This design was run with modified .lib files in place of the original ASAP7 PDK's. Gate delays, capacitances and power were changed (see the excerpt below), so these are not the results of the original ASAP7. The PDK's .lef, .gds and wire RC files are unchanged.

==> src/rtl/wb_pkg.sv <==
// Shared types and widths for the register-file writeback arbiter.
// Sized to a 32-entry, 32-bit register file.
package wb_pkg;

  localparam int REG_AW = 5;
  localparam int REG_DW = 32;

  typedef struct packed {
    logic [REG_AW-1:0] addr;
    logic [REG_DW-1:0] data;
  } wb_req_t;

endpackage

==> src/rtl/wb_fifo2.sv <==
// Two-entry in-order buffer for long-latency writebacks. Slot 0 is always the head.
// Both slots are visible so the issue stage can match pending destinations.
module wb_fifo2
  import wb_pkg::*;
(
  input  logic    clk,
  input  logic    rst,
  input  logic    push,
  input  logic    pop,
  input  wb_req_t wr_req,
  output logic    full,
  output logic    empty,
  output wb_req_t head,
  output wb_req_t ent0,
  output wb_req_t ent1,
  output logic    ent0_vld,
  output logic    ent1_vld
);

  logic [1:0] cnt_q, cnt_d;
  wb_req_t    slot0_q, slot0_d;
  wb_req_t    slot1_q, slot1_d;
  logic       push_ok, pop_ok;

  always_comb begin
    push_ok = push && (cnt_q != 2'd2);
    pop_ok  = pop && (cnt_q != 2'd0);
    cnt_d   = cnt_q;
    slot0_d = slot0_q;
    slot1_d = slot1_q;
    if (pop_ok) begin
      slot0_d = slot1_q;
      cnt_d   = cnt_d - 2'd1;
    end
    if (push_ok) begin
      // the new entry lands right behind whatever survives this cycle's pop
      if (cnt_d == 2'd0) slot0_d = wr_req;
      else               slot1_d = wr_req;
      cnt_d = cnt_d + 2'd1;
    end
  end

  always_ff @(posedge clk) begin
    if (rst) cnt_q <= 2'd0;
    else     cnt_q <= cnt_d;
  end

  always_ff @(posedge clk) begin
    slot0_q <= slot0_d;
    slot1_q <= slot1_d;
  end

  assign full     = (cnt_q == 2'd2);
  assign empty    = (cnt_q == 2'd0);
  assign head     = slot0_q;
  assign ent0     = slot0_q;
  assign ent1     = slot1_q;
  assign ent0_vld = (cnt_q != 2'd0);
  assign ent1_vld = (cnt_q == 2'd2);

endmodule

==> src/rtl/wb_arbiter.sv <==
// Two-port register-file writeback arbiter: port A has priority, buffered port B is forced
// through after STARVE_LIMIT lost cycles. Define WB_ARB_FORWARD_EN to build the forwarding mux.
module wb_arbiter
  import wb_pkg::*;
#(
  parameter int STARVE_LIMIT = 4
) (
  input  logic              clk,
  input  logic              rst,
  input  logic              a_valid,
  output logic              a_ready,
  input  logic [REG_AW-1:0] a_addr,
  input  logic [REG_DW-1:0] a_data,
  input  logic              b_valid,
  output logic              b_ready,
  input  logic [REG_AW-1:0] b_addr,
  input  logic [REG_DW-1:0] b_data,
  output logic              we3,
  output logic [REG_AW-1:0] a3,
  output logic [REG_DW-1:0] wd3,
  input  logic [REG_AW-1:0] rq_addr,
  output logic              rq_pend,
  output logic              fwd_hit,
  output logic [REG_DW-1:0] fwd_data
);

  localparam logic [3:0] STARVE_TC = 4'(STARVE_LIMIT);

  logic       fifo_full, fifo_empty, fifo_push, fifo_pop;
  logic       ent0_vld, ent1_vld;
  wb_req_t    fifo_head, ent0, ent1, b_req;
  logic       forced, a_grant, b_grant;
  logic       match0, match1;
  logic [3:0] starve_q, starve_d;
  logic       we3_q, we3_d;
  wb_req_t    out_q, out_d;

  assign b_req = '{addr: b_addr, data: b_data};

  wb_fifo2 u_fifo (
    .clk      (clk),
    .rst      (rst),
    .push     (fifo_push),
    .pop      (fifo_pop),
    .wr_req   (b_req),
    .full     (fifo_full),
    .empty    (fifo_empty),
    .head     (fifo_head),
    .ent0     (ent0),
    .ent1     (ent1),
    .ent0_vld (ent0_vld),
    .ent1_vld (ent1_vld)
  );

  always_comb begin
    forced    = !fifo_empty && (starve_q == STARVE_TC);
    a_ready   = !rst && !forced;
    b_ready   = !rst && !fifo_full;
    // A writes to r0 are swallowed, which leaves the slot free for the B head
    a_grant   = a_valid && a_ready && (a_addr != '0);
    b_grant   = !rst && !fifo_empty && !a_grant;
    fifo_push = b_valid && b_ready && (b_addr != '0);
    fifo_pop  = b_grant;
    starve_d  = (fifo_empty || b_grant) ? 4'd0 : starve_q + 4'd1;
    we3_d     = a_grant || b_grant;
    out_d     = out_q;
    if (a_grant)      out_d = '{addr: a_addr, data: a_data};
    else if (b_grant) out_d = fifo_head;
  end

  always_ff @(posedge clk) begin
    if (rst) begin
      starve_q <= 4'd0;
      we3_q    <= 1'b0;
      out_q    <= '0;
    end else begin
      starve_q <= starve_d;
      we3_q    <= we3_d;
      out_q    <= out_d;
    end
  end

  assign we3 = we3_q;
  assign a3  = out_q.addr;
  assign wd3 = out_q.data;

  always_comb begin
    match0  = ent0_vld && (ent0.addr == rq_addr);
    match1  = ent1_vld && (ent1.addr == rq_addr);
    rq_pend = !rst && (rq_addr != '0) && (match0 || match1);
  end

`ifdef WB_ARB_FORWARD_EN
  always_comb begin
    fwd_hit  = rq_pend;
    fwd_data = '0;
    if (rq_pend) fwd_data = match1 ? ent1.data : ent0.data;
  end
`else
  logic unused_fwd;
  assign unused_fwd = ^{ent0.data, ent1.data};
  assign fwd_hit    = 1'b0;
  assign fwd_data   = '0;
`endif

endmodule

==> config.mk <==
export PLATFORM = asap7
export DESIGN_NAME = wb_arbiter
export DESIGN_NICKNAME = d
export VERILOG_FILES = /design/src/rtl/wb_pkg.sv /design/src/rtl/wb_fifo2.sv /design/src/rtl/wb_arbiter.sv
export SDC_FILE = /design/constraint.sdc
export NUM_CORES = 1
export LEC_CHECK = 0
export BC_NLDM_LIB_FILES = /design/modified/asap7sc7p5t_AO_RVT_FF_nldm_211120.lib /design/modified/asap7sc7p5t_INVBUF_RVT_FF_nldm_220122.lib /design/modified/asap7sc7p5t_OA_RVT_FF_nldm_211120.lib /design/modified/asap7sc7p5t_SIMPLE_RVT_FF_nldm_211120.lib /design/modified/asap7sc7p5t_SEQ_RVT_FF_nldm_220123.lib
export BUFFER_PORTS_ARGS = -buffer_cell BUFx4_ASAP7_75t_R
export CAP_MARGIN = 10
export CELL_PAD_IN_SITES_DETAIL_PLACEMENT = 1
export CELL_PAD_IN_SITES_GLOBAL_PLACEMENT = 2
export CORE_ASPECT_RATIO = 0.7
export CORE_MARGIN = 1
export CORE_UTILIZATION = 25
export CORNER = BC
export CTS_CLUSTER_SIZE = 14
export DETAILED_ROUTE_END_ITERATION = 12
export HOLD_SLACK_MARGIN = 8.0
export PLACE_DENSITY = 0.67
export REMOVE_ABC_BUFFERS = 1
export SYNTH_ARGS = -nofsm -noshare
export SYNTH_HDL_FRONTEND = slang
export SYNTH_SLANG_ARGS = --single-unit
==> constraint.sdc <==
# times in ps, capacitances in fF
create_clock -name clk -period 410 [get_ports clk]
set_input_delay 82 -clock clk [delete_from_list [all_inputs] [get_ports clk]]
set_output_delay 82 -clock clk [all_outputs]
set_load 1 [all_outputs]
==> asap7_excerpts/config.mk <==
# Excerpt of asap7/config.mk
# The design's config.mk overrides what is set with ?=.
export DONT_USE_CELLS          = *x1p*_ASAP7* *xp*_ASAP7*
export DONT_USE_CELLS          += SDF* ICG*
export MIN_ROUTING_LAYER       ?= M2
export MIN_CLK_ROUTING_LAYER   ?= M4
export MAX_ROUTING_LAYER       ?= M7
==> asap7_excerpts/tech.lef <==
# Excerpt of asap7/lef/asap7_tech_1x_201209.lef
LAYER M1
  TYPE ROUTING ;
  DIRECTION VERTICAL ;
  PITCH 0.036 ;
  WIDTH 0.018 ;
END M1
LAYER M2
  TYPE ROUTING ;
  DIRECTION HORIZONTAL ;
  WIDTH 0.018 ;
  PITCH 0.045 0.036 ;
END M2
LAYER M3
  TYPE ROUTING ;
  DIRECTION VERTICAL ;
  PITCH 0.036 ;
  WIDTH 0.018 ;
END M3
LAYER M4
  TYPE ROUTING ;
  DIRECTION HORIZONTAL ;
  PITCH 0.048 ;
  WIDTH 0.024 ;
END M4
LAYER M5
  TYPE ROUTING ;
  DIRECTION VERTICAL ;
  PITCH 0.048 ;
  WIDTH 0.024 ;
END M5
LAYER M6
  TYPE ROUTING ;
  DIRECTION HORIZONTAL ;
  PITCH 0.064 ;
  WIDTH 0.032 ;
END M6
LAYER M7
  TYPE ROUTING ;
  DIRECTION VERTICAL ;
  PITCH 0.064 ;
  WIDTH 0.032 ;
  TYPE ROUTING ;
  DIRECTION VERTICAL ;
END M7
# Excerpt of asap7/lef/asap7sc7p5t_28_R_1x_220121a.lef
SITE asap7sc7p5t
  CLASS CORE ;
  SIZE 0.054 BY 0.270 ;
END asap7sc7p5t
==> asap7_excerpts/setRC.tcl <==
# Excerpt of asap7/setRC.tcl
# kohm/um and fF/um, for estimates until the routed wires are extracted.
set_layer_rc -layer M2 -resistance 4.62311E-02 -capacitance 1.84542E-01
set_layer_rc -layer M3 -resistance 3.63251E-02 -capacitance 1.53955E-01
set_layer_rc -layer M4 -resistance 2.03083E-02 -capacitance 1.89434E-01
set_layer_rc -layer M5 -resistance 1.93005E-02 -capacitance 1.71593E-01
set_layer_rc -layer M6 -resistance 1.18619E-02 -capacitance 1.76146E-01
set_layer_rc -layer M7 -resistance 1.25311E-02 -capacitance 1.47030E-01
set_wire_rc -signal -resistance 3.23151E-02 -capacitance 1.73323E-01
set_wire_rc -clock -resistance 5.13971E-02 -capacitance 1.44549E-01
==> asap7_excerpts/modified/cells.lib <==
/* Modified .lib (not the original ASAP7 values) */
/* An excerpt, not the whole library; the values are the modified ones that the flow read. Cells:
   for some kinds of gate, the type with the most instances after synthesis of run 1. It also covers
   part of the worst setup path after layout of run 1. Some of that path's arcs have their delay
   table, with only the index points near the path's slews and loads. Where several tables fit an
   arc's edges, the slowest sets its delay; tables that set no delay on this path are left out. The
   other tables are samples, cut to their first index points. All files have the units and
   conditions of the first. Other cells, attributes and tables are omitted. */
/* /design/modified/asap7sc7p5t_AO_RVT_FF_nldm_211120.lib (modified) */
library (asap7sc7p5t_AO_RVT_FF_nldm_211120) {
  delay_model : table_lookup;
  capacitive_load_unit (1,ff);
  leakage_power_unit : "1pW";
  time_unit : "1ps";
  voltage_unit : "1V";
  input_threshold_pct_fall : 50;
  input_threshold_pct_rise : 50;
  nom_voltage : 0.77;
  output_threshold_pct_fall : 50;
  output_threshold_pct_rise : 50;
  slew_lower_threshold_pct_fall : 10;
  slew_lower_threshold_pct_rise : 10;
  slew_upper_threshold_pct_fall : 90;
  slew_upper_threshold_pct_rise : 90;
  lu_table_template (delay_template_7x7_x1) {
    variable_1 : input_net_transition;
    variable_2 : total_output_net_capacitance;
  }
  power_lut_template (power_template_7x7_x1) {
    variable_1 : input_transition_time;
    variable_2 : total_output_net_capacitance;
  }
  cell (AOI211x1_ASAP7_75t_R) {
    area : 0.17496;
    leakage_power () {
      value : 37.5496;
    }
    pin (Y) {
      direction : output;
      function : "(!A1 * !B * !C) + (!A2 * !B * !C)";
      timing () {
        related_pin : "A1";
        timing_sense : negative_unate;
        timing_type : combinational;
        cell_rise (delay_template_7x7_x1) {
          index_1 ("5, 10");
          index_2 ("0.72, 1.44");
          values ( \
            "6.44986, 8.29601", \
            "7.15386, 9.00849" \
          );
        }
      }
      internal_power () {
        related_pin : "C";
        when : "(!A1 * !A2 * !B)";
        rise_power (power_template_7x7_x1) {
          index_1 ("5, 10");
          index_2 ("0.72, 1.44");
          values ( \
            "0.294264, 0.299394", \
            "0.2877, 0.291184" \
          );
        }
      }
    }
    pin (A1) {
      direction : input;
      capacitance : 0.924928;
    }
    pin (A2) {
      direction : input;
      capacitance : 1.00697;
    }
    pin (B) {
      direction : input;
      capacitance : 0.984824;
    }
    pin (C) {
      direction : input;
      capacitance : 1.07028;
    }
  }
}
/* /design/modified/asap7sc7p5t_INVBUF_RVT_FF_nldm_220122.lib (modified) */
library (asap7sc7p5t_INVBUF_RVT_FF_nldm_211120) {
  lu_table_template (delay_template_7x7_x1) {
    variable_1 : input_net_transition;
    variable_2 : total_output_net_capacitance;
  }
  cell (BUFx2_ASAP7_75t_R) {
    area : 0.0729;
    leakage_power () {
      value : 100.025;
    }
    pin (Y) {
      direction : output;
      function : "A";
    }
    pin (A) {
      direction : input;
      capacitance : 0.421241;
    }
  }
  cell (BUFx4_ASAP7_75t_R) {
    area : 0.10206;
    pin (Y) {
      direction : output;
      function : "A";
      timing () {
        related_pin : "A";
        timing_sense : positive_unate;
        timing_type : combinational;
        cell_fall (delay_template_7x7_x1) {
          index_1 ("5, 10, 20, 40");
          index_2 ("2.88, 5.76, 11.52");
          values ( \
            "20.4631, 23.2334, 27.8328", \
            "22.0891, 24.9102, 29.5262", \
            "25.8354, 28.64, 33.254", \
            "32.5455, 35.4083, 40.0623" \
          );
        }
      }
    }
    pin (A) {
      direction : input;
      capacitance : 0.424835;
    }
  }
  cell (INVx1_ASAP7_75t_R) {
    area : 0.04374;
    leakage_power () {
      value : 28.3761;
    }
    pin (Y) {
      direction : output;
      function : "!A";
      timing () {
        related_pin : "A";
        timing_sense : negative_unate;
        timing_type : combinational;
        cell_fall (delay_template_7x7_x1) {
          index_1 ("80, 160");
          index_2 ("1.44, 2.88");
          values ( \
            "16.3597, 23.7808", \
            "20.3989, 30.3563" \
          );
        }
      }
    }
    pin (A) {
      direction : input;
      capacitance : 0.676879;
    }
  }
}
/* /design/modified/asap7sc7p5t_OA_RVT_FF_nldm_211120.lib (modified) */
library (asap7sc7p5t_OA_RVT_FF_nldm_211120) {
  lu_table_template (delay_template_7x7_x1) {
    variable_1 : input_net_transition;
    variable_2 : total_output_net_capacitance;
  }
  power_lut_template (power_template_7x7_x1) {
    variable_1 : input_transition_time;
    variable_2 : total_output_net_capacitance;
  }
  cell (OA211x2_ASAP7_75t_R) {
    area : 0.11664;
    pin (Y) {
      direction : output;
      function : "(A1 * B * C) + (A2 * B * C)";
      timing () {
        related_pin : "A2";
        timing_sense : positive_unate;
        timing_type : combinational;
        cell_fall (delay_template_7x7_x1) {
          index_1 ("5, 10, 20");
          index_2 ("1.44, 2.88, 5.76");
          values ( \
            "24.0429, 27.0638, 31.9732", \
            "25.4421, 28.4511, 33.3669", \
            "28.746, 31.7553, 36.6173" \
          );
        }
      }
      timing () {
        related_pin : "C";
        timing_sense : positive_unate;
        timing_type : combinational;
        when : "(A1 * A2 * B)";
        cell_fall (delay_template_7x7_x1) {
          index_1 ("10, 20");
          index_2 ("1.44, 2.88");
          values ( \
            "30.9642, 34.1154", \
            "34.5074, 37.6638" \
          );
        }
      }
    }
    pin (A1) {
      direction : input;
      capacitance : 0.465403;
    }
    pin (A2) {
      direction : input;
      capacitance : 0.49056;
    }
    pin (B) {
      direction : input;
      capacitance : 0.375835;
    }
    pin (C) {
      direction : input;
      capacitance : 0.384644;
    }
  }
  cell (OA21x2_ASAP7_75t_R) {
    area : 0.10206;
    leakage_power () {
      value : 112.473;
    }
    pin (Y) {
      direction : output;
      function : "(A1 * B) + (A2 * B)";
      internal_power () {
        related_pin : "B";
        when : "(!A1 * A2)";
        rise_power (power_template_7x7_x1) {
          index_1 ("5, 10");
          index_2 ("1.44, 2.88");
          values ( \
            "0.298485, 0.312298", \
            "0.290374, 0.303271" \
          );
        }
      }
    }
    pin (A1) {
      direction : input;
      capacitance : 0.531787;
    }
    pin (A2) {
      direction : input;
      capacitance : 0.557701;
    }
    pin (B) {
      direction : input;
      capacitance : 0.547236;
    }
  }
}
/* /design/modified/asap7sc7p5t_SIMPLE_RVT_FF_nldm_211120.lib (modified) */
library (asap7sc7p5t_SIMPLE_RVT_FF_nldm_250407) {
  lu_table_template (delay_template_7x7) {
    variable_1 : input_net_transition;
    variable_2 : total_output_net_capacitance;
  }
  cell (AND3x1_ASAP7_75t_R) {
    area : 0.08748;
    cell_leakage_power : 58.6789;
    leakage_power () {
      value : 58.6789;
    }
    pin (Y) {
      direction : output;
      function : "(A * B * C)";
      timing () {
        related_pin : "A";
        timing_sense : positive_unate;
        timing_type : combinational;
        cell_rise (delay_template_7x7) {
          index_1 ("5, 10, 20");
          index_2 ("0.72, 1.44");
          values ( \
            "13.4689, 15.6579", \
            "14.5427, 16.7195", \
            "16.6711, 18.8594" \
          );
        }
      }
    }
    pin (A) {
      direction : input;
      capacitance : 0.614123;
    }
    pin (B) {
      direction : input;
      capacitance : 0.5757;
    }
    pin (C) {
      direction : input;
      capacitance : 0.606692;
    }
  }
  cell (NAND2x1_ASAP7_75t_R) {
    area : 0.08748;
    cell_leakage_power : 84.7064;
    leakage_power () {
      value : 84.7064;
    }
    pin (Y) {
      direction : output;
      function : "(!A) + (!B)";
      timing () {
        related_pin : "A";
        timing_sense : negative_unate;
        timing_type : combinational;
        cell_rise (delay_template_7x7) {
          index_1 ("5, 10, 20");
          index_2 ("0.72, 1.44, 2.88");
          values ( \
            "6.7468, 8.48876, 11.8749", \
            "8.17276, 9.92513, 13.3343", \
            "10.696, 12.7811, 16.3247" \
          );
        }
      }
    }
    pin (A) {
      direction : input;
      capacitance : 0.971082;
    }
    pin (B) {
      direction : input;
      capacitance : 0.972495;
    }
  }
  cell (NOR2x2_ASAP7_75t_R) {
    area : 0.1458;
    cell_leakage_power : 124.778;
    leakage_power () {
      value : 124.778;
    }
    pin (Y) {
      direction : output;
      function : "(!A * !B)";
      timing () {
        related_pin : "A";
        timing_sense : negative_unate;
        timing_type : combinational;
        cell_rise (delay_template_7x7) {
          index_1 ("5, 10, 20");
          index_2 ("1.44, 2.88");
          values ( \
            "5.80524, 7.44421", \
            "6.82677, 8.52278", \
            "8.14586, 10.1746" \
          );
        }
      }
    }
    pin (A) {
      direction : input;
      capacitance : 1.58123;
    }
    pin (B) {
      direction : input;
      capacitance : 1.66993;
    }
  }
  cell (OR3x1_ASAP7_75t_R) {
    area : 0.08748;
    cell_leakage_power : 70.6225;
    leakage_power () {
      value : 70.6225;
    }
    pin (Y) {
      direction : output;
      function : "(A) + (B) + (C)";
      timing () {
        related_pin : "A";
        timing_sense : positive_unate;
        timing_type : combinational;
        cell_rise (delay_template_7x7) {
          index_1 ("5, 10");
          index_2 ("0.72, 1.44");
          values ( \
            "10.4848, 12.6694", \
            "11.9618, 14.1492" \
          );
        }
      }
    }
    pin (A) {
      direction : input;
      capacitance : 0.614473;
    }
    pin (B) {
      direction : input;
      capacitance : 0.576396;
    }
    pin (C) {
      direction : input;
      capacitance : 0.607492;
    }
  }
  cell (TIELOx1_ASAP7_75t_R) {
    area : 0.04374;
    cell_leakage_power : 1.46794;
    leakage_power () {
      value : 1.46794;
    }
    pin (L) {
      direction : output;
      function : "0";
    }
  }
  cell (XOR2x2_ASAP7_75t_R) {
    area : 0.16038;
    cell_leakage_power : 108.827;
    leakage_power () {
      value : 108.827;
    }
    pin (Y) {
      direction : output;
      function : "(A * !B) + (!A * B)";
      timing () {
        related_pin : "A";
        timing_sense : non_unate;
        timing_type : combinational;
        cell_rise (delay_template_7x7) {
          index_1 ("5, 10");
          index_2 ("1.44, 2.88, 5.76");
          values ( \
            "24.6444, 27.4026, 32.0978", \
            "26.2099, 28.9724, 33.6667" \
          );
        }
      }
    }
    pin (A) {
      direction : input;
      capacitance : 0.866369;
    }
    pin (B) {
      direction : input;
      capacitance : 0.941114;
    }
  }
}
/* /design/modified/asap7sc7p5t_SEQ_RVT_FF_nldm_220123.lib (modified) */
library (asap7sc7p5t_SEQ_RVT_FF_nldm_220123) {
  lu_table_template (delay_template_7x7) {
    variable_1 : input_net_transition;
    variable_2 : total_output_net_capacitance;
  }
  power_lut_template (passive_power_template_7x1) {
    variable_1 : input_transition_time;
  }
  cell (DFFHQNx1_ASAP7_75t_R) {
    area : 0.2916;
    leakage_power () {
      value : 186.866;
    }
    pin (QN) {
      direction : output;
      function : "IQN";
      timing () {
        related_pin : "CLK";
        timing_sense : non_unate;
        timing_type : rising_edge;
        cell_rise (delay_template_7x7) {
          index_1 ("10, 20");
          index_2 ("5.76, 11.52, 23.04");
          values ( \
            "51.613, 67.1053, 96.5882", \
            "54.1151, 69.5934, 99.0855" \
          );
        }
      }
    }
    pin (CLK) {
      direction : input;
      capacitance : 0.475029;
      internal_power () {
        when : "(!D * !QN)";
        fall_power (passive_power_template_7x1) {
          index_1 ("5, 10");
          values ( \
            "0.613148, 0.608199" \
          );
        }
      }
    }
    pin (D) {
      direction : input;
      capacitance : 0.565429;
    }
    ff (IQN,IQNN) {
      clocked_on : "CLK";
      next_state : "!D";
    }
  }
}
# results with the modified .lib
# Word-level counts from Yosys, hierarchy flattened
# Cells that the tools add are included.
# Widths: inputs -> output; s select.
[word_totals]
reg_bits = 118
in_bits = 83
word_cells = 57
[op_classes]
n_addsub = 3
n_eq_ne = 5
mux = 7
bitwise = 1
reduce_logical = 32
[ops]
columns = ["cell", "n"]
rows = [
  ["$mux 37", 5],
  ["$logic_and 1x1->1", 15],
  ["$reduce_bool 5->1", 3],
  ["$eq 5x5->1", 2],
  ["$logic_not 1->1", 5],
  ["$add 4x1->4 const B", 1],
  ["$eq 4x3->1 const B", 1],
  ["$logic_not 2->1", 2],
  ["$mux 2", 2],
  ["$reduce_bool 2->1", 2],
  ["$logic_or 1x1->1", 3],
  ["$add 2x1->2 const B", 1],
  ["$eq 2x2->1 const B", 1],
  ["$ne 2x2->1 const B", 1],
  ["$reduce_and 2->1", 1],
  ["$reduce_or 2->1", 1],
  ["$sub 2x1->2 const B", 1],
  ["$not 1->1", 1],
]

# Longest topological paths before layout
# Gate-level depths: netlist of run 1.
[logic_depth]
word_depth = 14
ltp_mapped = 9
ltp_nobuf = 5

# Hierarchy
# From an unflattened synthesis of run 1, not the netlist that was laid out.
[unflattened]
hier_cells = 752
hier_area_um2 = 94.478
[by_module_without_submodules]
columns = ["mod", "instances", "cells_each", "area_each_um2", "seq_area_each_um2"]
rows = [
  ["wb_fifo2", 1, 425, 54.077, 22.162],
  ["wb_arbiter", 1, 327, 40.401, 12.247],
]

# Least setup slack after synthesis of run 1
# OpenSTA, ideal clock, no wires.
[synth_timing]
path_type = "input port to output port"
startpoint = "in rq_addr[4]"
endpoint = "out rq_pend"
t_arrival_ps = 173.7
required_ps = 328.0
slack_ps = 154.3
path_stages = 5
path_buffers = 1
path_cell_list = "XOR2x2 AND4x1 OA211x2 OA211x2 BUFx2"
[synth_between]
elab_chain_cells = 4
elab_cells_between_ends = 8
classes_between = "eq/ne: 2; reduce/logical: 6"
[synth_lines]
columns = ["element", "line", "source"]
rows = [
  ["start: declaration", "wb_arbiter.sv:21", "input logic [REG_AW-1:0] rq_addr,"],
  ["$eq 5x5->1, on equally long branches", "wb_arbiter.sv:88, wb_arbiter.sv:89", ""],
  ["$logic_and 1x1->1, on equally long branches", "wb_arbiter.sv:88, wb_arbiter.sv:89", ""],
  ["$logic_or 1x1->1", "wb_arbiter.sv:90", "rq_pend = !rst && (rq_addr != '0) && (match0 || match1);"],
  ["$logic_and 1x1->1 (*)", "wb_arbiter.sv:90", ""],
  ["end: declaration", "wb_arbiter.sv:22", "output logic rq_pend,"],
]
# Mark *: on every way between the ends. The rest lies on a longest branch, timed or not.

# Worst setup path after layout of run 1
[layout_timing]
startpoint = "reg u_fifo.cnt_q[1]"
endpoint = "out rq_pend"
[layout_between]
elab_chain_cells = 4
elab_cells_between_ends = 6
classes_between = "eq/ne: 1; reduce/logical: 5"
[layout_lines]
columns = ["element", "line", "source"]
rows = [
  ["start: declaration", "wb_fifo2.sv:20", "logic [1:0] cnt_q, cnt_d;"],
  ["start signal: assignment", "wb_fifo2.sv:45", "else cnt_q <= cnt_d;"],
  ["$eq 2x2->1 or $reduce_bool 2->1 (tied branches)", "wb_fifo2.sv:59, wb_fifo2.sv:58", ""],
  ["$logic_and 1x1->1, on equally long branches", "wb_arbiter.sv:89, wb_arbiter.sv:88", ""],
  ["$logic_or 1x1->1 (*)", "wb_arbiter.sv:90", ""],
  ["$logic_and 1x1->1 (*)", "wb_arbiter.sv:90", ""],
]
# Marked as above.

# Cells and area after synthesis of run 1, for the excerpt's cell types
[synth_cell_usage]
columns = ["lib_cell", "n", "total_area_um2"]
rows = [
  ["DFFHQNx1", 118, 34.409],
  ["BUFx2", 85, 6.196],
  ["INVx1", 83, 3.630],
  ["OA21x2", 78, 7.961],
  ["AOI211x1", 76, 13.297],
  ["OA211x2", 42, 4.899],
  ["AND3x1", 41, 3.587],
  ["OR3x1", 38, 3.324],
  ["XOR2x2", 6, 0.962],
  ["NAND2x1", 3, 0.262],
  ["NOR2x2", 1, 0.146],
  ["TIELOx1", 1, 0.044],
  ["other types (21)", 122, 12.306],
  ["all cells", 694, 91.023],
]

# Cell delays on the worst setup path of the routed design of run 1
# Loads are pin plus wire capacitance. Wire resistance can move a delay away from a plain table lookup.
[layout_launch]
path_type = "flip-flop to output port"
launch_clk_at_ps = 56.1
[layout_arcs]
columns = ["lib_cell", "arc", "edge_in_out", "wire_delay_in_ps", "input_slew_ps", "load_fF", "cell_delay_ps"]
rows = [
  ["DFFHQNx1", "CLK -> QN", "rise -> rise", 0.0, 10.1, 18.26, 81.7],
  ["INVx1", "A -> Y", "rise -> fall", 2.1, 117.4, 2.70, 25.6],
  ["OA211x2", "B -> Y", "fall -> fall", 0.1, 35.4, 0.52, 36.5],
  ["OA211x2", "C -> Y", "fall -> fall", 0.0, 11.0, 0.58, 29.4],
  ["OA211x2", "A2 -> Y", "fall -> fall", 0.0, 9.7, 0.79, 24.0],
  ["BUFx4", "A -> Y", "fall -> fall", 0.1, 11.8, 1.87, 21.7],
]
[layout_path_end]
t_arrival_ps = 277.9
required_ps = 328.0
slack_ps = 50.1

# results with the modified .lib
==> results.toml, run 1 <==
[critical_path]
timing.rr.start = "u_fifo.cnt_q[0]$_SDFF_PP0_"
start_kind = "flop"
reg2reg_setup_slack_ps = 105
path_class = "flop to output pin"
cp-end-kind = "output pin"
endpoint = "rq_pend"
crit_fanout = 19
required_ps = 328
cp-startpoint = "u_fifo.cnt_q[1]$_SDFF_PP0_"
r2r_cells = 5
arrival_ps = 278
reg2reg_to = "u_fifo.ent1[36]$_DFFE_PP_"

[layout]
drive_gt1_frac = 0.433
nets = 865
diodes = 0
fill_cells = 1866
areaGrowthSynthToFinish_pct = 19.7
final_core_util = 0.306

[sta]
setup_viol = 0
fin_crit_sh = 0.878
finalHoldViolations = 0
fin_crit_ps = 360
fin_worst_skew_ps = 4.93
relSlewSlack = 0.596
max_freq_mhz = 2780
fin_tns_setup_ps = 0
layout_setup_ws_ps = 50.1
tightest_slew_ps = 129
drv_slew = 0
rsz0062_at_grt = "false"

[drt]
m4_length_um = 171
first_iter_violations = 102
route.m3.wl_um = 969
via_count = 6464
drc = 0
drt-wirelength-per-cell_um = 2.58
dr.pass1.iters = 4
wl_mm = 2.35
highest_layer = "M5"
vias_per_cell = 7.10
ant_nets = 0
m2_length_mm = 1.09

[floorplan]
placementRows = 58
die_y_um = 18.0
die_x_um = 24.8
core-area_um2 = 356
initial_core_util = 0.256
dieArea_um2 = 446
num_io_pins = 157

[yosys]
synth_cell_type_count = 33
yosysWarningCount = 1
ys_top_cells_by_area = "DFFHQNx1 38%, AOI211x1 15%, OA21x2 8.7%"
synth_area_um2 = 91.0
netlist.area_leader.share = 0.378
syn-mean-instance-area_um2 = 0.131
yosysTopAreaCell = "DFFHQNx1"
yosysSeqAreaShare = 0.378
synth_cells = 694
synth_seq_cells = 118

[clock_network]
tritoncts = "done"
htreeDepth = 4
clk_latency_ps = 57
cts_setup_buffers = 0
postCtsResizedCells = 0
path_clk_slew_ps = 10
clkSinkCount = 118
numCtsBuffers = 17
cts-root-buf = "BUFx8"
cts_buffer_depth = 2
hold_buffers = 0

[job]
cap_violations = 0

[global_route]
grtUsageTotal = 0.0649
overflow = 0
grt_pass1_wl_mm = 3.54
grt_max_degree = 52
grt_pass1_vias = 6229

[place]
post-place-ws_ps = 38.0
port_buffers = 123
hpwl_mm = 1.62
gp_congestion = 0.522

[power]
ir_drop_mv = 3.94
power_per_cell_area_nw_per_um2 = 14600
finalPower_mw = 1.59
cellLeakagePower_nw = 69.4

[min_path]
hp-class = "primary input to flop"

[outcome]
status = "finished clean"
[power breakdown]
part	switching, mW	total (mW)	leakage [nW]	internal (mW)
Sequential	0.0731	0.599	22.7	0.526
Combinational	0.150	0.396	38.6	0.247
Clock	0.194	0.599	8.10	0.405
[state kept, by name (all words and copies together) (netlist names)]
register and cells:
u_fifo.ent0 37, u_fifo.ent1 37, wd3 32, a3 5
starve_q 4, u_fifo.cnt_q 2, we3 1
[how the worst min path moves through the flow]
| stage | to | slack [ps] | startpoint | cells past startpoint |
|---|---|---|---|---|
| after floorplan | starve_q[0]$_SDFF_PP0_ | 40 | starve_q[0]$_SDFF_PP0_ | 1 |
| after global placement | starve_q[0]$_SDFF_PP0_ | 43 | starve_q[0]$_SDFF_PP0_ | 1 |
| after detailed placement | starve_q[0]$_SDFF_PP0_ | 44 | starve_q[0]$_SDFF_PP0_ | 1 |
| after CTS | u_fifo.ent0[22]$_DFF_P_ | 37 | b_data[22] | 2 |
| after global routing | u_fifo.ent0[3]$_DFF_P_ | 37 | b_data[3] | 2 |
| final | u_fifo.ent0[25]$_DFF_P_ | 40 | b_data[25] | 2 |
[cell usage in the layout (no fill, tap or decap)]
| master | netlist | final |
|---|---|---|
| OA31x2 | 2 | 2 |
| BUFx3 | 3 | 16 |
| BUFx6f | 7 | 6 |
| OA222x2 | 1 | 1 |
| NAND2x1 | 3 | 2 |
| BUFx16f | 0 | 16 |
| NAND2x2 | 1 | 2 |
| OA211x2 | 42 | 42 |
| AO21x1 | 42 | 42 |
| DFFHQNx1 | 118 | 118 |
| OR4x1 | 1 | 1 |
| AO221x1 | 1 | 1 |
| NAND3x1 | 1 | 1 |
| OA21x2 | 78 | 78 |
| BUFx8 | 0 | 1 |
| BUFx4 | 0 | 123 |
| OR5x1 | 3 | 3 |
| XOR2x2 | 6 | 6 |
| AOI221x1 | 1 | 1 |
| INVx4 | 0 | 2 |
| OR3x1 | 38 | 38 |
| OAI22x1 | 1 | 1 |
| NOR2x2 | 1 | 1 |
| OR2x2 | 1 | 1 |
| BUFx12f | 0 | 3 |
| AND3x1 | 41 | 41 |
| AOI211x1 | 76 | 76 |
| AND4x1 | 5 | 5 |
| TIELOx1 | 1 | 33 |
| INVx2 | 2 | 5 |
| OAI21x1 | 1 | 1 |
| AOI21x1 | 3 | 3 |
| AND5x1 | 1 | 1 |
| XNOR2x2 | 1 | 1 |
| AND2x2 | 38 | 38 |
| INVx1 | 83 | 83 |
[cell families after synthesis]
group	count (synthesis)	synth area share
AOI/OAI and AO/OA	248	0.345
buffers and inverters	186	0.131
xor gates and xnor gates	7	0.0123
DFF	118	0.378
other	1	0.000481
and+or+nand+nor	134	0.133
[synthesized netlist by cell type]
| master | number |
|---|---|
| OAI22x1 | 1 |
| AND3x1 | 41 |
| XOR2x2 | 6 |
| OR5x1 | 3 |
| OR4x1 | 1 |
| NOR2x2 | 1 |
| AND2x2 | 38 |
| AO221x1 | 1 |
| AND5x1 | 1 |
| AOI221x1 | 1 |
| OA21x2 | 78 |
| INVx1 | 83 |
| OA222x2 | 1 |
| NAND2x1 | 3 |
| AOI211x1 | 76 |
| AND4x1 | 5 |
| OR2x2 | 1 |
| OAI21x1 | 1 |
| NAND3x1 | 1 |
| AOI21x1 | 3 |
| OA211x2 | 42 |
| XNOR2x2 | 1 |
| NAND2x2 | 1 |
| AO21x1 | 42 |
| BUFx4f | 6 |
| OA31x2 | 2 |
| DFFHQNx1 | 118 |
| BUFx2 | 85 |
| BUFx3 | 3 |
| OR3x1 | 38 |
| BUFx6f | 7 |
| TIELOx1 | 1 |
| INVx2 | 2 |
[metrics by stage]
step	area [um^2]	std cells	hold WS (ps)
after detailed placement	102	879	43.6
after CTS	109	911	37.2
after floorplan	84.2	625	39.8
after global routing	109	911	37.1
final	109	911	39.9
after global placement	102	879	42.9
[layout make-up]
cell class,count,area (um^2),area share
Sequential cell,118,34.4,0.316
Clock inverter,5,0.350,0.00321
Tap cell,116,3.38,0.0310
Inverter,85,3.75,0.0344
Multi-Input combinational cell,389,44.7,0.410
Tie cell,33,1.44,0.0132
Clock buffer,27,6.94,0.0637
Timing Repair Buffer,138,14.0,0.128
[worst max-delay path, stage by stage (launching register included)]
cell and delay, ps:
DFFHQNx1 82, INVx1 26, OA211x2 37, OA211x2 29, OA211x2 24, BUFx4 22
[routing by layer]
metal,global-route usage,vias up
M5,0.0271,0
M2,0.159,3504
M3,0.107,301
M7,0,-
M4,0.0284,130
M6,0,0
M1,-,2529
Power figures use the tool's default switching activity.
==> inputs of run 2 (changes only) <==
MAX_ROUTING_LAYER = M5   (was not set)
# results with the modified .lib
==> run 2 against run 1 <==
Against the previous run: non-clock buffer count unchanged; die area unchanged; sequential power about the same; via count is 0.42% higher; critical path depth stayed put; global-route usage is 2.0 points higher; combinational power about the same; first-iteration DRC count up 17%; count of clock-buffer cells in the layout fell by 1; critical endpoint unchanged.
==> results.toml, run 2 (synthesized netlist as in run 1, its figures left out) <==
[sta]
tightest_slew_ps = 173
fin_crit_ps = 363
layout_setup_ws_ps = 47.0
drv_slew = 0
setup_viol = 0
rsz0062_at_grt = "false"
fin_crit_sh = 0.885
finalHoldViolations = 0
max_freq_mhz = 2750
fin_worst_skew_ps = 3.87
relSlewSlack = 0.461

[job]
cap_violations = 0

[drt]
wl_mm = 2.36
highest_layer = "M5"
vias_per_cell = 7.15
route.m3.wl_um = 984
dr.pass1.iters = 4
via_count = 6491
first_iter_violations = 119
ant_nets = 0
drt-wirelength-per-cell_um = 2.60
m4_length_um = 146
m2_length_mm = 1.10
drc = 0

[critical_path]
crit_fanout = 19
path_class = "flop to output pin"
crit_path_frequent_cell = "OA211x2"
reg2reg_to = "u_fifo.ent1[21]$_DFFE_PP_"
max_stage_delay_ps = 82
start_kind = "flop"
cp-end-kind = "output pin"
timing.rr.start = "u_fifo.cnt_q[0]$_SDFF_PP0_"
cpMaxStageDelayCell = "DFFHQNx1"
required_ps = 328
cp_cell_sequence = "INVx1 > OA211x2 > OA211x2 > OA211x2 > BUFx4"
reg2reg_setup_slack_ps = 103
r2r_cells = 5
arrival_ps = 281

[floorplan]
die_x_um = 24.8
initial_core_util = 0.256
dieArea_um2 = 446
core-area_um2 = 356
die_y_um = 18.0
num_io_pins = 157
placementRows = 58

[min_path]
holdPathStages = 2
hp-class = "primary input to flop"
hold-path-endpoint = "u_fifo.ent0[22]$_DFF_P_"
hp-start = "b_data[22]"

[place]
port_buffers = 123
place_area_um2 = 102
post-place-ws_ps = 36.1
gp_congestion = 0.549
hpwl_mm = 1.62
dp.cells = 879

[outcome]
status = "finished clean"

[clock_network]
htreeDepth = 4
cts-root-buf = "BUFx8"
path_clk_slew_ps = 9
cts_buffer_depth = 2
hold_buffers = 0
postCtsResizedCells = 0
cts_setup_buffers = 0
clk_latency_ps = 58
clkSinkCount = 118
tritoncts = "done"
numCtsBuffers = 17

[layout]
most-common-layout-cells = "123 x BUFx4, 118 x DFFHQNx1, 83 x INVx1"
final_common_cell = "BUFx4"
drive_gt1_frac = 0.431
nets = 865
diodes = 0
areaGrowthSynthToFinish_pct = 19.1
finalInstanceArea_um2 = 108
final_cells = 908

[global_route]
grtUsageTotal = 0.0849
grt_pass1_vias = 6292
overflow = 0
grt_max_degree = 52
grt_pass1_wl_mm = 3.56

[power]
finalPower_mw = 1.56
power_per_cell_area_nw_per_um2 = 14400
cellLeakagePower_nw = 68.9
ir_drop_mv = 3.58
[run 2: worst max path at each step]
stage,startpoint,to,depth (start not counted)
2_1_floorplan,u_fifo.cnt_q[0]$_SDFF_PP0_,a3[0]$_SDFFE_PP0P_,4
3_3_place_gp,a_addr[4],u_fifo.ent1[20]$_DFFE_PP_,6
3_5_place_dp,a_addr[4],u_fifo.ent1[17]$_DFFE_PP_,6
4_1_cts,u_fifo.cnt_q[1]$_SDFF_PP0_,rq_pend,5
5_1_grt,u_fifo.cnt_q[1]$_SDFF_PP0_,rq_pend,5
6_report,u_fifo.cnt_q[1]$_SDFF_PP0_,rq_pend,5
[run 2: routing by layer]
layer | global-route usage | vias up
M7 | - | -
M6 | - | 0
M5 | 0.0280 | 0
M4 | 0.0272 | 133
M3 | 0.110 | 264
M2 | 0.157 | 3568
M1 | - | 2526
[run 2: layout make-up]
class / instances / area (um^2)
inverters: 85 / 3.75
flip-flops and latches: 118 / 34.4
well taps: 116 / 3.38
tie cells: 33 / 1.44
multi-input cells: 389 / 44.7
clock inverters: 3 / 0.175
fillers: 1878 / 248
repair buffers: 138 / 14.0
clock buffers: 26 / 6.56
[run 2: through the flow]
step	hold slack, ps	util	TNS, ps
floorplan	39.8	-	-4118
detailed placement	43.1	0.286	0
global route	37.3	0.304	0
global placement	42.9	0.286	0
finish	40.8	0.304	0
CTS	36.0	0.304	0
[run 2: worst max-delay path, delay by kind of cell, from the launching register on]
family	cells	cell delay [ps]
buf+inv	2	48
compound gates	3	90
flops	1	82
[run 2: where the power goes]
part           switching (mW)  internal (mW)  leakage, nW
logic                   0.149          0.247         38.6
clock network           0.183          0.380         7.54
registers              0.0734          0.527         22.7
==> inputs of run 3 (changes only) <==
ABC_AREA = 1   (was not set)
PLACE_DENSITY = 0.68   (was 0.67)
RECOVER_POWER = 50   (was not set)
# results with the modified .lib
==> run 3 against run 2 <==
Against the previous run: the run now ends with capacitance limit unresolved; sequential share of layout area down 1.3 points; via count down 4.2%; cell count up 13%; fmax up 15%; design area up 4.4%; largest cell class unchanged.
==> results.toml, run 3 <==
[sta]
drv_slew = 0
rsz0062_at_grt = "false"
finalHoldViolations = 0
fin_hold_ws_ps = 39.2
fin_crit_sh = 0.768
relSlewSlack = 0.0382
setup_viol = 0
fin_tns_setup_ps = 0
max_freq_mhz = 3170
fin_crit_ps = 315
tightest_slew_ps = 308
fin_worst_skew_ps = 4.46

[outcome]
status = "finished with violations"
violations = "capacitance limit"

[global_route]
overflow = 0
grt_pass1_vias = 6214
grt_pass1_wl_mm = 3.27
grt_max_degree = 75
grtUsageTotal = 0.0760

[clock_network]
clk_latency_ps = 58
tritoncts = "done"
cts-root-buf = "BUFx8"
cts_setup_buffers = 0
postCtsResizedCells = 0
numCtsBuffers = 17
cts_buffer_depth = 2
clkSinkCount = 118
path_clk_slew_ps = 9
htreeDepth = 4
hold_buffers = 0

[layout]
most-common-layout-cells = "161 x INVx1, 124 x NOR2x1, 122 x BUFx4"
final_common_cell = "INVx1"
final_cells = 1025
diodes = 0
areaGrowthSynthToFinish_pct = 20.7
nets = 977
fill_cells = 2005
drive_gt1_frac = 0.204
final_core_util = 0.307

[critical_path]
required_ps = 328
start_kind = "primary input"
cp.depth = 6
cp_top_family = "buffers and inverters"
reg2reg_to = "u_fifo.ent1[12]$_DFFE_PP_"
r2r_cells = 10
crit_buf_inv = 4
cp_cell_sequence = "BUFx2 > BUFx3 > INVx1 > NAND2x1 > AOI21x1 > BUFx4"
crit_fanout = 25
max_stage_delay_ps = 50
reg2reg_setup_slack_ps = 132
arrival_ps = 233
cpMaxStageDelayCell = "BUFx2"
path_class = "primary input to output pin"
cp-end-kind = "output pin"
timing.rr.start = "u_fifo.cnt_q[0]$_SDFF_PP0_"

[drt]
dr.pass1.iters = 4
ant_nets = 0
via_count = 6220
vias_per_cell = 6.07
drc = 0
wl_mm = 2.10
first_iter_violations = 100
drt-wirelength-per-cell_um = 2.05

[yosys]
async_flop_share = 0
synth_cells = 790
yosysTopAreaCell = "DFFHQNx1"
yosysWarningCount = 1
ys_top_cells_by_area = "DFFHQNx1 37%, NOR2x1 12%, AOI21x1 9.8%"
yosys.cell_count.top_type = "INVx1"
netlist.area_leader.share = 0.367
synth_commonest_cells = "160 x INVx1, 125 x NOR2x1, 118 x DFFHQNx1"
syn-mean-instance-area_um2 = 0.119
synth_seq_cells = 118
synth_area_um2 = 93.8
synthFlopType = "DFFHQNx1"
yosysSeqAreaShare = 0.367
synth_cell_type_count = 29

[power]
power_switching_uw = 535
ir_drop_mv = 3.34
power_frac_seq = 0.371
power_per_cell_area_nw_per_um2 = 15200
sw_frac_of_total = 0.311
cellLeakagePower_nw = 74.3
pwr-share-comb = 0.279
clockPowerShare = 0.349
internal_power_mw = 1.19

[min_path]
holdPathStages = 3
hold-path-endpoint = "a3[2]$_SDFFE_PP0P_"
hp-class = "flop to flop"
hp-start = "a3[2]$_SDFFE_PP0P_"

[floorplan]
initial_core_util = 0.255
die_y_um = 18.2
die_x_um = 25.2
core-area_um2 = 368
num_io_pins = 157
placementRows = 59
dieArea_um2 = 458

[place]
port_buffers = 123
hpwl_mm = 1.48
gp_congestion = 0.552
dp.cells = 993

[job]
cap_violations = 1
==> run 3: cell types whose count changed after synthesis, moves of 36 or more <==
cell      before  now
NOR2x1         0  125
INVx1         83  160
OA21x2        78    1
AOI21x1        3   79
AOI211x1      76    1
OA211x2       42    0
AND3x1        41    2
NAND2x1        3   42
AO21x1        42   80
OR3x1         38    0
AOI22x1        0   37
NAND3x1        1   37
==> run 3: per-stage QoR <==
stage,worst slack (ps),power [mW],cell area (um^2)
after global placement,96.5,1.13,106
after detailed placement,95.8,1.13,106
after CTS,110,1.74,113
after global routing,84.7,1.79,113
final,94.9,1.72,113
after floorplan,-184,1.04,88.5
==> run 3: worst max-delay path by stage <==
stage / slack, ps / startpoint / end
floorplan: -184 / a_addr[4] / u_fifo.ent1[0]$_DFFE_PP_
global placement: 96 / rst / u_fifo.cnt_q[1]$_SDFF_PP0_
detailed placement: 96 / rst / u_fifo.cnt_q[1]$_SDFF_PP0_
CTS: 110 / rst / rq_pend
global route: 85 / rst / rq_pend
finish: 95 / rst / rq_pend
==> run 3: per-layer routing <==
| layer | vias to the layer above | track usage | share of wire | routed length [um] |
|---|---|---|---|---|
| M1 | 2608 | - | - | - |
| M2 | 3258 | 0.149 | 0.50 | 1060 |
| M3 | 242 | 0.0952 | 0.39 | 825 |
| M4 | 112 | 0.0192 | 0.050 | 106 |
| M5 | 0 | 0.0254 | 0.054 | 114 |
| M6 | 0 | - | 0 | 0 |
| M7 | - | - | 0 | 0 |
==> run 3: power groups by stage <==
stage          Clock, mW  Sequential [mW]  Combinational (mW)
2_1_floorplan          0            0.640               0.400
3_3_place_gp           0            0.649               0.483
3_5_place_dp           0            0.649               0.485
4_1_cts            0.615            0.640               0.488
5_1_grt            0.631            0.646               0.515
6_report           0.602            0.639               0.481
==> run 3: layout make-up <==
cell class | count | area (um^2) | area share
timing repair buffer | 135 | 13.9 | 0.123
inverter | 162 | 7.10 | 0.0627
tap | 118 | 3.44 | 0.0304
tie | 33 | 1.44 | 0.0128
multi-input combinational | 427 | 45.6 | 0.402
clock buffer | 26 | 6.97 | 0.0616
clock inverter | 6 | 0.350 | 0.00309
sequential | 118 | 34.4 | 0.304
==> run 3: kinds of logic after synthesis <==
kind of cell | share of synthesized area
buf+inv | 0.148
compound gates | 0.240
simple gates | 0.234
flops | 0.367
other cells | 0.000466
xor+xnor | 0.0103
==> run 3: worst reg2reg max path: stages, from the launching register on <==
cell	delay, ps
DFFHQNx1	45
INVx1	23
NOR2x1	14
NOR2x1	12
NAND2x1	10
NOR2x2	10
INVx1	12
NOR2x1	72
BUFx6f	44
NOR2x1	19
AOI21x1	7
